**src/rtl/mem_arb_pkg.sv**
```systemverilog
// ----------------------------------------------------------------------------
// mem_arb_pkg
// Shared definitions for the memory-port arbiter: FSM state encodings,
// requester (owner) identifiers and a helper that sizes the grant-timeout
// counter from the TIMEOUT parameter.
// ----------------------------------------------------------------------------
package mem_arb_pkg;

  typedef enum logic [1:0] {
    ST_IDLE = 2'd0,
    ST_ADDR = 2'd1,
    ST_RESP = 2'd2
  } state_t;

  typedef enum logic {
    OWN_IF = 1'b0,
    OWN_D  = 1'b1
  } owner_t;

  // Counter only needs to reach TIMEOUT-1; keep at least one bit so the
  // register still exists when the timeout is disabled or trivially small.
  function automatic int cnt_width(input int timeout);
    if (timeout <= 2) begin
      return 1;
    end
    return $clog2(timeout);
  endfunction

endpackage

```
**src/rtl/mem_arb_rr.sv**
```systemverilog
// ----------------------------------------------------------------------------
// rr_arb2
// Two-way round-robin picker for the fetch and data requesters.
//   req_if  : fetch path is requesting
//   req_d   : data path is requesting
//   rr_last : owner that won the previous arbitration
//   en      : arbitration allowed this cycle (parent FSM is idle)
//   gnt     : one-hot grant, bit 0 = fetch, bit 1 = data
// ----------------------------------------------------------------------------
module rr_arb2
  import mem_arb_pkg::*;
(
  input  logic       req_if,
  input  logic       req_d,
  input  owner_t     rr_last,
  input  logic       en,
  output logic [1:0] gnt
);

  // A lone requester always wins; on a tie the side that did not win last
  // time gets the port, so neither path can starve the other.
  always_comb begin
    gnt = 2'b00;
    if (en) begin
      if (req_if && req_d) begin
        if (rr_last == OWN_D) begin
          gnt = 2'b01;
        end else begin
          gnt = 2'b10;
        end
      end else if (req_if) begin
        gnt = 2'b01;
      end else if (req_d) begin
        gnt = 2'b10;
      end
    end
  end

endmodule

```
**src/rtl/mem_arb.sv**
```systemverilog
// ----------------------------------------------------------------------------
// mem_arb
// Shares one external memory port between the instruction-fetch path and the
// load/store data path. One bus transaction is outstanding at a time; it runs
// through an address phase (bus_req until bus_gnt) and a response phase
// (until bus_rvalid). The response is registered and steered back to the
// requester that owns the transaction.
//
// Ports:
//   clk, rstn                      clock, asynchronous active-low reset
//   if_req/if_addr                 fetch request (held until if_gnt)
//   if_gnt/if_rvalid/if_rdata/if_err  fetch grant pulse and response
//   d_req/d_wr/d_bytes/d_addr/d_wdata data request (held until d_gnt)
//   d_gnt/d_rvalid/d_rdata/d_err   data grant pulse and response
//   bus_req/bus_wr/bus_bytes/bus_addr/bus_wdata  bus address phase
//   bus_gnt/bus_rvalid/bus_rdata/bus_err         bus handshake and response
//
// Parameters:
//   XLEN     data/address width (32 or 64)
//   TIMEOUT  address-phase cycles allowed before aborting with error; 0 = off
// ----------------------------------------------------------------------------
module mem_arb
  import mem_arb_pkg::*;
#(
  parameter int XLEN    = 64,
  parameter int TIMEOUT = 16
) (
  input  logic              clk,
  input  logic              rstn,

  input  logic              if_req,
  input  logic [XLEN-1:0]   if_addr,
  output logic              if_gnt,
  output logic              if_rvalid,
  output logic [31:0]       if_rdata,
  output logic              if_err,

  input  logic              d_req,
  input  logic              d_wr,
  input  logic [XLEN/8-1:0] d_bytes,
  input  logic [XLEN-1:0]   d_addr,
  input  logic [XLEN-1:0]   d_wdata,
  output logic              d_gnt,
  output logic              d_rvalid,
  output logic [XLEN-1:0]   d_rdata,
  output logic              d_err,

  output logic              bus_req,
  output logic              bus_wr,
  output logic [XLEN/8-1:0] bus_bytes,
  output logic [XLEN-1:0]   bus_addr,
  output logic [XLEN-1:0]   bus_wdata,
  input  logic              bus_gnt,
  input  logic              bus_rvalid,
  input  logic [XLEN-1:0]   bus_rdata,
  input  logic              bus_err
);

  localparam int BW = XLEN / 8;
  localparam int CW = cnt_width(TIMEOUT);

  typedef logic [CW-1:0] cnt_t;

  // Last address-phase cycle before giving up. Meaningless when TIMEOUT is 0,
  // where the comparison is never enabled.
  localparam cnt_t CNT_LAST = cnt_t'(TIMEOUT - 1);

  state_t            state;
  state_t            state_nxt;
  cnt_t              cnt;
  cnt_t              cnt_nxt;
  owner_t            rr_last;
  owner_t            owner_q;
  logic              wr_q;
  logic [BW-1:0]     bytes_q;
  logic [XLEN-1:0]   addr_q;
  logic [XLEN-1:0]   wdata_q;

  logic              arb_en;
  logic [1:0]        gnt;
  logic              misaligned;
  logic              fetch_fault;
  logic              capture;
  logic              abort;
  logic              bus_done;
  logic [BW-1:0]     fetch_bytes;
  logic [31:0]       fetch_word;

  assign arb_en = (state == ST_IDLE);

  rr_arb2 u_rr_arb2 (
    .req_if  (if_req),
    .req_d   (d_req),
    .rr_last (rr_last),
    .en      (arb_en),
    .gnt     (gnt)
  );

  // An instruction fetch that is not word aligned is still granted so the
  // core can move on, but it never reaches the bus; it just returns an error.
  assign misaligned  = (if_addr[1:0] != 2'b00);
  assign fetch_fault = gnt[0] && misaligned;
  assign capture     = (gnt[0] && !misaligned) || gnt[1];

  // Fetches are 32-bit: on a 64-bit bus pick the lane from address bit 2,
  // both for the byte enables going out and the word coming back.
  if (XLEN == 64) begin : g_lane64
    assign fetch_bytes = if_addr[2] ? BW'(8'hF0) : BW'(8'h0F);
    assign fetch_word  = addr_q[2] ? bus_rdata[63:32] : bus_rdata[31:0];
  end else begin : g_lane32
    assign fetch_bytes = '1;
    assign fetch_word  = bus_rdata[31:0];
  end

  // State and timeout counter registers.
  always_ff @(posedge clk or negedge rstn) begin
    if (!rstn) begin
      state <= ST_IDLE;
      cnt   <= '0;
    end else begin
      state <= state_nxt;
      cnt   <= cnt_nxt;
    end
  end

  // Next-state logic plus the combinational grant/bus-request outputs.
  // The counter counts address-phase cycles without bus_gnt; reaching the
  // last allowed cycle abandons the transaction with an error response.
  always_comb begin
    state_nxt = state;
    cnt_nxt   = cnt;
    abort     = 1'b0;
    bus_done  = 1'b0;
    bus_req   = 1'b0;
    if_gnt    = gnt[0];
    d_gnt     = gnt[1];
    case (state)
      ST_IDLE: begin
        if (capture) begin
          state_nxt = ST_ADDR;
          cnt_nxt   = '0;
        end
      end
      ST_ADDR: begin
        bus_req = 1'b1;
        if (bus_gnt) begin
          state_nxt = ST_RESP;
          cnt_nxt   = '0;
        end else if ((TIMEOUT != 0) && (cnt == CNT_LAST)) begin
          state_nxt = ST_IDLE;
          cnt_nxt   = '0;
          abort     = 1'b1;
        end else begin
          cnt_nxt = cnt + cnt_t'(1);
        end
      end
      ST_RESP: begin
        if (bus_rvalid) begin
          state_nxt = ST_IDLE;
          bus_done  = 1'b1;
        end
      end
      default: begin
        state_nxt = ST_IDLE;
      end
    endcase
  end

  // Transaction capture at grant time. The bus fields come straight from
  // these registers so they stay frozen for the whole address phase.
  // rr_last starts at the data side so fetch wins the first tie.
  always_ff @(posedge clk or negedge rstn) begin
    if (!rstn) begin
      rr_last <= OWN_D;
      owner_q <= OWN_IF;
      wr_q    <= 1'b0;
      bytes_q <= '0;
      addr_q  <= '0;
      wdata_q <= '0;
    end else if (gnt[0]) begin
      rr_last <= OWN_IF;
      owner_q <= OWN_IF;
      if (!misaligned) begin
        wr_q    <= 1'b0;
        bytes_q <= fetch_bytes;
        addr_q  <= if_addr;
        wdata_q <= '0;
      end
    end else if (gnt[1]) begin
      rr_last <= OWN_D;
      owner_q <= OWN_D;
      wr_q    <= d_wr;
      bytes_q <= d_bytes;
      addr_q  <= d_addr;
      wdata_q <= d_wdata;
    end
  end

  assign bus_wr    = wr_q;
  assign bus_bytes = bytes_q;
  assign bus_addr  = addr_q;
  assign bus_wdata = wdata_q;

  // Registered response steering. The three sources are mutually exclusive:
  // a misaligned fetch only happens in IDLE, aborts only in ADDR and bus
  // responses only in RESP. Valid pulses last one cycle; data holds.
  always_ff @(posedge clk or negedge rstn) begin
    if (!rstn) begin
      if_rvalid <= 1'b0;
      if_err    <= 1'b0;
      if_rdata  <= '0;
      d_rvalid  <= 1'b0;
      d_err     <= 1'b0;
      d_rdata   <= '0;
    end else begin
      if_rvalid <= 1'b0;
      d_rvalid  <= 1'b0;
      if (fetch_fault) begin
        if_rvalid <= 1'b1;
        if_err    <= 1'b1;
        if_rdata  <= '0;
      end else if (abort) begin
        if (owner_q == OWN_IF) begin
          if_rvalid <= 1'b1;
          if_err    <= 1'b1;
          if_rdata  <= '0;
        end else begin
          d_rvalid  <= 1'b1;
          d_err     <= 1'b1;
          d_rdata   <= '0;
        end
      end else if (bus_done) begin
        if (owner_q == OWN_IF) begin
          if_rvalid <= 1'b1;
          if_err    <= bus_err;
          if_rdata  <= fetch_word;
        end else begin
          d_rvalid  <= 1'b1;
          d_err     <= bus_err;
          d_rdata   <= bus_rdata;
        end
      end
    end
  end

endmodule

```
**config.mk**
```make
export PLATFORM = ihp-sg13g2
export DESIGN_NAME = mem_arb
export DESIGN_NICKNAME = d
export VERILOG_FILES = /design/src/rtl/mem_arb_pkg.sv /design/src/rtl/mem_arb_rr.sv /design/src/rtl/mem_arb.sv
export SDC_FILE = /design/constraint.sdc
export NUM_CORES = 1
export LEC_CHECK = 0
export BUFFER_PORTS_ARGS = -buffer_cell sg13g2_buf_1
export CAP_MARGIN = 20
export CORE_UTILIZATION = 50
export DETAILED_ROUTE_END_ITERATION = 10
export PLACE_DENSITY_LB_ADDON = 0.08
export SLEW_MARGIN = 25
export SYNTH_ARGS = -nofsm -noshare
export SYNTH_HDL_FRONTEND = slang
export SYNTH_SLANG_ARGS = --single-unit
```
**constraint.sdc**
```tcl
create_clock -name clk -period 1.8 [get_ports clk]
set_input_delay 0.27 -clock clk [delete_from_list [all_inputs] [get_ports clk]]
set_output_delay 0.27 -clock clk [all_outputs]
set_load 0.005 [all_outputs]
```
---- Word-level counts from Yosys, hierarchy flattened ----
Index checks and enable logic that the tools add are counted.
word-level totals
  register bits ........................... 245
  bits in latches ......................... 0
  RAM bits ................................ 0
  memory bits (read-only) ................. 0
  bits of input ports ..................... 272
  memories ................................ 0
operators by class
  add/sub/neg operators ................... 1
  multiply operators ...................... 0
  div/mod/pow operators ................... 0
  $lt $le $gt $ge ......................... 0
  eq/ne operators ......................... 11
  shifts and indexed selects .............. 0
  multiplexer cells ....................... 62
  bitwise gates (word level) .............. 1
  reduce and logical (&&, ||, !) cells .... 16
operator list
  operator                                        number
  two-way mux 64 bit                              10
  two-way mux 32 bit                              6
  two-way mux 8 bit                               4
  two-way mux 1 bit                               28
  two-way mux 2 bit                               9
  two-way mux 4 bit                               3
  != test 3 bit (second input constant)           3
  != test 2 bit (second input constant)           4
  case mux 4 bit (2 select lines)                 1
  nonzero test 2 bit                              4
  case mux 2 bit (3 select lines)                 1
  AND reduction 3 bit                             2
  adder 4 x 1 -> 4 bit (second input constant)    1
  == test 4 bit (second input constant)           1
  AND reduction 2 bit                             2
  AND reduction 4 bit                             1
  logical AND 1 bit                               3
  nonzero test 3 bit                              1
  == test 2 x 1 -> 1 bit (second input constant)  1
  == test 2 bit (second input constant)           1
  logical NOT 2 bit                               1
  != test 2 x 1 -> 1 bit (second input constant)  1
  logical NOT 1 bit                               1
  logical OR 1 bit                                1
  inverter 1 bit                                  1

---- Depth between registers and ports, before layout ----
Gate-level depths: netlist (run 1).
  word-level depth ........................ 8
  gate-level depth with buffers ........... 9
  mapped depth without buffers ............ 5

---- By module ----
From an unflattened synthesis (run 1), not the netlist that was laid out.
second synthesis, totals
  cell total of the unflattened synthesis .. 1224
  area total of the unflattened synthesis .. 20582.5 um^2
by module, submodules not included
  module   instances  cells each  area each (um^2)
  mem_arb  1          1219        20526.3
  rr_arb2  1          5           56.2

---- Worst setup path after synthesis (run 1) ----
OpenSTA, ideal clock, no wires.
  kind .................................... input-to-reg
  start ................................... input port d_req
  end ..................................... register addr_q[60], in the netlist bus_addr[60]
  library setup time ...................... 122 ps
  data arrival time ....................... 1074 ps
  required time ........................... 1678 ps
  setup slack ............................. 605 ps
  cell stages on the path ................. 8
  path buffers ............................ 4
  cells stage by stage .................... and2_1 -> nand3b_1 -> buf_2 -> o21ai_1 -> buf_8 -> buf_16 -> buf_16 -> mux2_1
between the ends
  longest elaborated chain between the ends .. 6
RTL lines
  element                               line              RTL
  start, declared                       mem_arb.sv:38     input logic d_req,
  two-way mux 2 bit                     mem_arb_rr.sv:33  end else if (req_d) begin
  two-way mux 2 bit                     mem_arb_rr.sv:31  end else if (req_if) begin
  two-way mux 2 bit (*)                 mem_arb_rr.sv:25  if (req_if && req_d) begin
  two-way mux 2 bit (*)                 mem_arb_rr.sv:24  if (en) begin
  nonzero test 2 bit (no source line)   --
  AND reduction 2 bit (no source line)  --
  end signal, assigned                  mem_arb.sv:186    addr_q <= if_addr;
  end signal, assigned                  mem_arb.sv:194    addr_q <= d_addr;
  end, declared                         mem_arb.sv:76     logic [XLEN-1:0] addr_q;
Every way passes the cells marked *; elsewhere a longest branch is shown, timed or not.
A chain may end at the register's enable or synchronous reset.

---- Worst setup path in the final report (run 1) ----
  start ................................... register state[1]
  end ..................................... output port d_gnt
between the ends
  longest elaborated chain between the ends .. 2
RTL lines
  element                 line              RTL
  start, declared         mem_arb.sv:68     state_t state;
  start signal, assigned  mem_arb.sv:121    state <= state_nxt;
  logical NOT 2 bit       mem_arb.sv:89     assign arb_en = (state == ST_IDLE);
  two-way mux 2 bit       mem_arb_rr.sv:24
  end, declared           mem_arb.sv:43     output logic d_gnt,
Every way passes these cells.

==> summary.txt, run 1 <==
Timing
  • Final critical-path share of the clock period: 83.65%
  • Max-slew violation count: 0
  • Max-fanout violation count: 0
  • Setup TNS: 0 ps
  • Relative slew slack: 85.49%
  • Least-Margin Pin Slew: 363.9 ps
  • RSZ-0062 raised after global routing: no
  • Hold violation count in the final report: 0
  • Setup violations, final: 0
  • Setup ws final: 294.4 ps
  • Fmax: 0.6642 GHz
  • Fin Hold WS: 133.4 ps
  • Setup Skew: 7.542 ps
  • Min cycle time layout: 1506 ps

Critical path
  • Top delay family on crit path: buffers and inverters
  • WP data required: 1530 ps
  • CP Max Fanout: 8
  • Worst Setup Start Kind: register
  • R2R Setup Slk: 300 ps
  • Worst reg-to-reg path cell count: 7
  • Worst stage delay on the critical path: 230 ps
  • Master of the slowest instance on the critical path: inv_1
  • Worst EP arrival: 1240 ps
  • RR Endpoint: bus_addr[22]
  • Cell Chain, Critical Path: nor2_2, nand3_1, inv_1, buf_8, buf_1
  • Setup crit end kind: primary output
  • Crit path buf inv count: 3
  • Worst Path Class, Setup: reg2out
  • R2R Path Start: state[1]

Routing
  • Final ANT Viol Nets: 0
  • Metal4 wire len: 809 µm
  • Total Routed Length: 51400 µm
  • WL Metal2: 25640 µm
  • Avg WL per Cell: 31.93 µm
  • DR vias: 9051
  • DRC viols: 0
  • Detailed Route Iter0 Violations: 427
  • Vias per cell: 5.622
  • WL Metal3: 24950 µm
  • Pre-antenna DRT Iters: 4

Clocking
  • Post-CTS Resized: 0
  • Num Clock Sinks: 245
  • Clock slew at reported path FFs: 20 ps
  • Maximum clock path buffer count: 3
  • Num CTS Buffers: 40
  • Setup Buffers After CTS: 0
  • CTS tree: done
  • Root Buffer Master: buf_8
  • # H-tree levels: 3
  • # hold bufs at CTS: 0
  • Clock Latency Late Sink: 290 ps

Synth
  • YS warnings: 1
  • Mapped Area: 0.02021 mm²
  • Commonest register cell after synthesis: dfrbpq_1
  • Post-synth cell types: 25
  • Mapped Nets: 1243
  • Largest family of logic cells by synthesized area: multiplexers
  • Xor and xnor area share after synthesis: 0%
  • Mux cell area share after synthesis: 12.75%
  • Simple-gate share of the synthesized area: 9.266%
  • Sequential share of the synthesized area: 59.40%
  • Compound-cell area share of the yosys netlist: 11.56%
  • Mean Syn Cell Area: 20.81 µm²
  • Syn Inst Count: 971
  • Yosys reg bits: 245

Global routing
  • Number of global-route vias before repair: 9840
  • Maximum number of pins on one net before global-route repair: 9
  • GR Util All Layers: 11.72%
  • Congestion Overflow GR: 0
  • Initial antenna violation count: 0
  • First-pass GRT wire length: 73630 µm

Floorplanning
  • Die Area: 0.05571 mm²
  • Die Y: 236.0 µm
  • Core area: 0.03944 mm²
  • Ports: 512
  • Chip Width: 236.0 µm
  • Tapcell Cnt: 0
  • Cell Rows: 52
  • Starting Density: 51.24%

Run status
  • Status: complete, no violations

Placed design
  • Port bufs: 511
  • Placed insts: 1568
  • DP Worst Slack: 187.4 ps
  • Placer congestion estimate: 0.6486
  • Detailed Place HPWL: 43880 µm

Pwr
  • Maximum vdd ir drop: 15.66 mV
  • Pleak: 1.024 µW
  • Cell Pwr Density: 851.7 mW/mm²

Min path
  • Hold Path Origin: d_wdata[24]
  • Hold Crit Class: in2reg
  • Worst Hold End: bus_wdata[24]
  • Hold depth: 3

Layout
  • Diode count: 0
  • Ratio of cells with drive above 1 in the final layout: 4.472%
  • Area Growth Syn to Fin: 28.01%
  • Commonest non-fill, non-tap cells in the layout: 635 x buf_1, 245 x dfrbpq_1, 142 x mux2_1
  • Post-Layout Cell Count: 1610
  • Final net count: 1882
  • Leading cell type in the layout, fill and taps excluded: buf_1
  • Finished Core Util: 65.59%

Job
  • Max Cap Viol: 0
registers in the layout (all words and copies together), names as in the netlist, 2 cells and up:
| register | count |
|---|---|
| bus_addr | 64 |
| bus_bytes | 8 |
| if_rdata | 32 |
| cnt | 4 |
| state | 2 |
| bus_wdata | 64 |
| d_rdata | 64 |
synth_stat cells (5+ instances only):
library cell	number	area [µm²]
a22oi_1	5	54.24
buf_8	18	424.6
o21ai_1	73	662.3
a21oi_1	34	308.4
nor2b_1	34	308.4
and2_1	65	589.7
nor2_1	38	275.8
buf_1	15	108.9
dfrbpq_1	245	12000
inv_1	76	413.7
a21o_1	102	1295
buf_4	17	246.8
mux2_1	142	2576
buf_2	15	136.1
nand2_1	67	486.3
nand2b_1	10	90.72
worst max-delay path by stage:
stage | cells past startpoint | slack (ps) | end | from
CTS | 5 | 260 | d_gnt | state[1]
detailed placement | 9 | 190 | bus_wdata[35] | d_req
finish | 5 | 290 | d_gnt | state[1]
global route | 5 | 180 | d_gnt | state[1]
floorplan | 8 | 600 | bus_addr[60] | d_req
global placement | 8 | 250 | bus_addr[22] | d_req
layout make-up:
class	instances	area, µm²
Multi-Input combinational cell	583	6784
Sequential cell	245	12000
Inverter	76	413.7
Fill cell	1892	13570
Timing Repair Buffer	664	4981
Clock buffer	42	1687
routing by layer:
metal | global-route usage, % | part of all wire (%)
Metal2 | 26.95 | 50
Metal3 | 20.26 | 49
Metal4 | 0.2497 | 1.6
Metal5 | 0 | 0.0078
where the power goes:
| part | internal (µW) | switching, µW |
|---|---|---|
| clock | 2990 | 1540 |
| combinational | 2880 | 2620 |
| sequential | 11000 | 990 |
cells by family after synthesis:
family	after synthesis
flops	245
simple gates	226
buf+inv	143
mux	142
compound gates	215
worst min-delay path, cell delays in order:
cell and delay, ps:
buf_1 50, nand2_1 30, o21ai_1 40
metrics by stage:
stage | power (µW) | cell area (µm²)
floorplan | 15100 | 20210
global placement | 17520 | 24180
detailed placement | 17630 | 24180
CTS | 22150 | 25870
global route | 23020 | 25870
finish | 22030 | 25870
Note: power is estimated with default switching activity, not from simulation.
==> inputs of run 2 (changes only) <==
- CORE_UTILIZATION: 50 -> 45
- clock period: 1.8 -> 1.3 ns (I/O delays scaled with it)
==> run 2 against run 1 <==
Net effect:
- power grew 43%
- clock skew shrank 2.3 ps
- cell count grew 2.1%
- flip-flop and latch count is the same
- critical path depth grew 2
- sequential power grew 38%
- die area grew 9.4%
- first-iteration DRC count shrank 16%
- setup slack lost 230 ps
- non-clock buffer count grew 34
- cell area grew 4.4%
- critical path type unchanged
- largest power group unchanged
==> summary.txt, run 2 (synthesized netlist as in run 1, its figures left out) <==
Routing
  • Avg WL per Cell: 31.33 µm (-1.9%)
  • DR vias: 8918 (-1.5%)
  • Total Routed Length: 51510 µm (+0.20%)
  • DRC viols: 0 (unchanged)
  • Vias per cell: 5.425 (-3.5%)
  • Pre-antenna DRT Iters: 4 (unchanged)
  • Final ANT Viol Nets: 0 (unchanged)
  • Detailed Route Iter0 Violations: 357 (-16%)

Timing
  • Min cycle time layout: 1239 ps
  • Setup violations, final: 0 (unchanged)
  • Fmax: 0.8071 GHz
  • Fin Hold WS: 59.30 ps (-74.13 ps)
  • Least-Margin Pin Slew: 234.8 ps (-129.1 ps)
  • Hold violation count in the final report: 0 (unchanged)
  • RSZ-0062 raised after global routing: yes
  • Max-fanout violation count: 0 (unchanged)
  • Setup TNS: 0 ps (unchanged)
  • Relative slew slack: 90.64% (+5.2 points)
  • Final critical-path share of the clock period: 95.30%
  • Setup Skew: 5.256 ps (-2.286 ps)
  • Max-slew violation count: 0 (unchanged)

Global routing
  • Metal4 global-route usage: 0.1284% (-0.12 points)
  • Number of global-route vias before repair: 10075 (+2.4%)
  • Grt Metal2 use: 25.18% (-1.8 points)
  • GR Util All Layers: 10.85% (-0.87 points)
  • GR peak layer: Metal2
  • Congestion Overflow GR: 0 (unchanged)
  • GR Util Metal3: 18.71% (-1.6 points)
  • First-pass GRT wire length: 75100 µm (+2.0%)
  • Initial antenna violation count: 0 (unchanged)
  • Maximum number of pins on one net before global-route repair: 9 (unchanged)

Layout
  • Area Growth Syn to Fin: 33.62%
  • Ratio of cells with drive above 1 in the final layout: 9.307% (+4.8 points)
  • Leading cell type in the layout, fill and taps excluded: buf_1
  • Commonest non-fill, non-tap cells in the layout: 596 x buf_1, 241 x dfrbpq_1, 142 x mux2_1
  • Diode count: 0 (unchanged)
  • Final net count: 1916 (+1.8%)
  • # fillers: 2207 (+17%)

Pwr
  • Sequential cell fraction of total power: 52.3% (-2.2 points)
  • Switching Share: 23.07% (-0.30 points)
  • Net Switching: 7287 µW (+42%)
  • Clock network power share: 20.0% (-0.5 points)
  • Cell Pwr Density: 1170 mW/mm² (+37%)
  • Cell Int Power: 24300 µW (+44%)
  • Maximum vdd ir drop: 24.78 mV (+58%)
  • Combinational power share: 27.7% (+2.7 points)
  • Pleak: 1.260 µW (+23%)
  • Total power: 31580 µW (+43%)

Run status
  • Status: complete, no violations

Floorplanning
  • Starting Density: 46.02% (-5.2 points)
  • Cell Rows: 55 (+5.8%)
  • Tapcell Cnt: 0 (unchanged)
  • Core area: 0.04391 mm² (+11%)
  • Ports: 512 (unchanged)
  • Die Y: 246.9 µm (+4.6%)
  • Chip Width: 246.9 µm (+4.6%)
  • Die Area: 0.06096 mm² (+9.4%)

Clocking
  • Clock Latency Late Sink: 290 ps (about the same)
  • # H-tree levels: 3 (unchanged)
  • # hold bufs at CTS: 0 (unchanged)
  • Maximum clock path buffer count: 3 (unchanged)
  • Root Buffer Master: buf_8
  • Num Clock Sinks: 245 (unchanged)
  • Clock slew at reported path FFs: 20 ps (about the same)
  • CTS tree: done
  • Num CTS Buffers: 40 (unchanged)

Critical path
  • RR Endpoint: bus_addr[38]
  • WP data required: 1110 ps (-420 ps)
  • CP Max Fanout: 5 (-3)
  • Worst EP arrival: 1040 ps (-200 ps)
  • Worst Setup Start Kind: register
  • R2R Setup Slk: 80 ps (-220 ps)
  • R2R Path Start: state[0]
  • Worst reg-to-reg path cell count: 9 (+2)
  • Worst Path Class, Setup: reg2out
  • Setup crit end kind: primary output

Min path
  • Hold Crit Class: in2reg
  • Hold depth: 3 (unchanged)
  • Hold Path Origin: d_wdata[42]
  • Worst Hold End: bus_wdata[42]

Job
  • Max Cap Viol: 0 (unchanged)

Placed design
  • Placer congestion estimate: 0.6551 (+1.0%)
  • Detailed Place HPWL: 43080 µm (-1.8%)
  • Port bufs: 511 (unchanged)
[run 2: stage by stage]
step	setup slack [ps]	cells	utilization, %	cell area, µm²
after global routing	-32.70	1644	61.49	27000
final	61.04	1644	61.49	27000
after global placement	-78.73	1586	56.33	24730
after CTS	5.863	1637	60.41	26530
after detailed placement	-314.9	1587	56.35	24740
after floorplan	123.6	971	-	20210
[run 2: worst max path at each step]
stage	startpoint	endpoint	slack, ps	cells after the start
2_1_floorplan	state[0]	bus_addr[60]	120	9
3_3_place_gp	d_req	bus_addr[12]	-80	8
3_5_place_dp	d_req	bus_addr[53]	-310	9
4_1_cts	rr_last	bus_addr[63]	6	7
5_1_grt	state[0]	d_gnt	-30	7
6_report	state[0]	d_gnt	60	7
[run 2: cell type report]
type / instances / area, µm² / share of cell area [%]
clock buffers: 42 / 1687 / 6.250
inverters: 76 / 417.3 / 1.546
multi-input cells: 583 / 6802 / 25.19
flip-flops and latches: 245 / 12010 / 44.48
repair buffers: 698 / 6084 / 22.53
[run 2: routing by layer]
layer   vias up  wire length [µm]
Metal4        0               784
Metal2     4063             26040
Metal3       71             24680
Metal1     4784                 -
Metal5        -                 0
[run 2: repair_timing]
item / CTS / global route
gates resized for setup: 11 / 55
setup endpoints to repair: 25 / 186
setup buffers: 8 / 9
pin swaps: 2 / 5
[run 2: critical path: stages (launching register included)]
cell,delay [ps]
dfrbpq_2,190
nor2_2,90
buf_2,90
nand3_1,110
inv_2,60
buf_8,80
buf_16,70
buf_8,60
[run 2: power by group through the flow]
stage / combinational (µW) / clock [µW] / sequential [µW]
after floorplan: 4570 / 0 / 16300
after global placement: 8120 / 0 / 16700
after detailed placement: 8290 / 0 / 16600
after CTS: 8360 / 6370 / 16600
after global routing: 9600 / 6640 / 16800
final: 8730 / 6320 / 16500
==> inputs of run 3 (changes only) <==
- SETUP_SLACK_MARGIN: unset -> 0.5
==> run 3 against run 2 <==
Net effect:
- clock power about the same
- sequential share of layout area shrank 4.4 points
- setup slack got worse by 5.3 ps
- first-iteration DRC count is 40% higher
- clock skew rose by 2.9 ps
- non-clock buffer count rose by 94
- core utilization rose by 8.4 points
- cell area is 14% higher
- critical path depth unchanged
- count of clock-buffer cells in the layout unchanged
- sequential power rose by 4%
- flip-flop and latch count unchanged
- critical path type unchanged
==> summary.txt, run 3 (synthesized netlist as in run 1, its figures left out) <==
Timing
  • Least-Margin Pin Slew: 230.9 ps (-3.875 ps)
  • Min cycle time layout: 1244 ps (+5.314 ps)
  • Setup ws final: 55.72 ps (-5.315 ps)
  • Max-fanout violation count: 0 (unchanged)
  • Setup violations, final: 0 (unchanged)
  • Setup Skew: 8.199 ps (+2.943 ps)
  • Hold violation count in the final report: 0 (unchanged)
  • Relative slew slack: 90.79% (+0.15 points)
  • Fmax: 0.8037 GHz (-0.43%)
  • Final critical-path share of the clock period: 95.71% (+0.41 points)
  • RSZ-0062 raised after global routing: yes
  • Max-slew violation count: 0 (unchanged)

Job
  • Max Cap Viol: 0 (unchanged)

Floorplanning
  • Ports: 512 (unchanged)
  • Starting Density: 46.02% (unchanged)
  • Core area: 0.04391 mm² (unchanged)
  • Die Y: 246.9 µm (unchanged)
  • Tapcell Cnt: 0 (unchanged)
  • Cell Rows: 55 (unchanged)
  • Chip Width: 246.9 µm (unchanged)
  • Die Area: 0.06096 mm² (unchanged)

Pwr
  • Cell Pwr Density: 1173 mW/mm² (+0.27%)
  • Pleak: 1.140 µW (-9.5%)
  • Maximum vdd ir drop: 24.36 mV (-1.7%)

Routing
  • Total Routed Length: 56140 µm (+9.0%)
  • Vias per cell: 5.493 (+1.3%)
  • Detailed Route Iter0 Violations: 499 (+40%)
  • DRC viols: 0 (unchanged)
  • Avg WL per Cell: 32.30 µm (+3.1%)
  • Pre-antenna DRT Iters: 4 (unchanged)
  • DR vias: 9547 (+7.1%)
  • Final ANT Viol Nets: 0 (unchanged)

Clocking
  • Root Buffer Master: buf_8
  • Clock Latency Late Sink: 290 ps (about the same)
  • Maximum clock path buffer count: 3 (unchanged)
  • Num Clock Sinks: 245 (unchanged)
  • Clock slew at reported path FFs: 30 ps (about the same)
  • # H-tree levels: 3 (unchanged)
  • Num CTS Buffers: 40 (unchanged)
  • CTS tree: done

Placed design
  • DP Worst Slack: -315.5 ps (-0.5210 ps)
  • Placer congestion estimate: 0.6254 (-4.5%)
  • Port bufs: 511 (unchanged)
  • Detailed Place HPWL: 44050 µm (+2.2%)

Layout
  • Commonest non-fill, non-tap cells in the layout: 425 x buf_1, 214 x buf_2, 162 x dfrbpq_2
  • Ratio of cells with drive above 1 in the final layout: 33.31% (+24 points)
  • Final net count: 2010 (+4.9%)
  • Finished Core Util: 69.92% (+8.4 points)
  • Leading cell type in the layout, fill and taps excluded: buf_1
  • Area Growth Syn to Fin: 51.94%
  • Diode count: 0 (unchanged)

Critical path
  • WP data required: 1110 ps (about the same)
  • Worst Path Class, Setup: reg2out
  • CP Max Fanout: 4 (-1)
  • Setup crit end kind: primary output
  • R2R Setup Slk: 60 ps (-20 ps)
  • Worst Setup Start Kind: register
  • CP Launch Point: state[1]
  • R2R Path Start: rr_last
  • Worst EP arrival: 1050 ps (about the same)
  • Worst reg-to-reg path cell count: 9 (unchanged)

Global routing
  • Initial antenna violation count: 0 (unchanged)
  • GR Util All Layers: 11.29% (+0.44 points)
  • First-pass GRT wire length: 77800 µm (+3.6%)
  • Maximum number of pins on one net before global-route repair: 9 (unchanged)
  • Congestion Overflow GR: 0 (unchanged)
  • Number of global-route vias before repair: 10167 (+0.91%)

Min path
  • Hold Path Origin: d_wr
  • Hold Crit Class: in2reg
  • Hold depth: 3 (unchanged)

Run status
  • Status: complete, no violations
## run 3: final timing paths
check / to
min in group asynchronous: bus_wdata[26]
hold / removal: bus_wr
setup reg to reg: bus_addr[6]
hold reg to reg: bus_wdata[26]
max in group asynchronous: bus_wdata[29]
setup / recovery: if_gnt
## run 3: report_power, final
group	internal, µW	switching, µW
clock network	4130	2210
logic	8070	4410
registers	15700	1480
total	27900	8100
## run 3: final cells by class
class                      count  area (µm²)
multi-input combinational    583        6799
timing repair buffer         792        9491
fill                        1952       13210
inverter                      76       428.2
sequential                   245       12300
clock buffer                  42        1687
## run 3: through the flow
stage                     instances  total power (µW)  hold WS (ps)  area, µm²  setup TNS (ps)
after floorplan                 971             21100         275.8      20450               0
after global placement         1582             24850         281.5      24890          -384.4
after detailed placement       1583             24990         287.9      24900           -9474
after CTS                      1660             32800         32.13      27980               0
after global routing           1738             37450         26.40      30700          -746.8
final                          1738             36010         56.83      30700               0
## run 3: what timing repair did
action / 4_1_cts / 5_1_grt
pin swaps: 8 / 12
endpoints found under the hold margin: 0 / 0
setup buffers: 35 / 78
hold buffers: 0 / 0
endpoints found under the setup margin: 308 / 460
gates resized for setup: 113 / 501
## run 3: per-layer routing
layer   up-vias  track usage, %  part of all wire [%]  wire length [µm]
Metal1     4960               -                     -                 -
Metal3      137           18.44                    44             24860
Metal2     4446           27.42                    53             30010
Metal5        -               0                 0.021                12
Metal4        4          0.2140                   2.2              1261
## run 3: critical path: stages, from the launching register on
cell and delay, ps:
dfrbpq_2 190, nor2_2 90, nand3b_1 110, buf_1 100, buf_2 90, inv_2 30
buf_1 60, buf_2 90
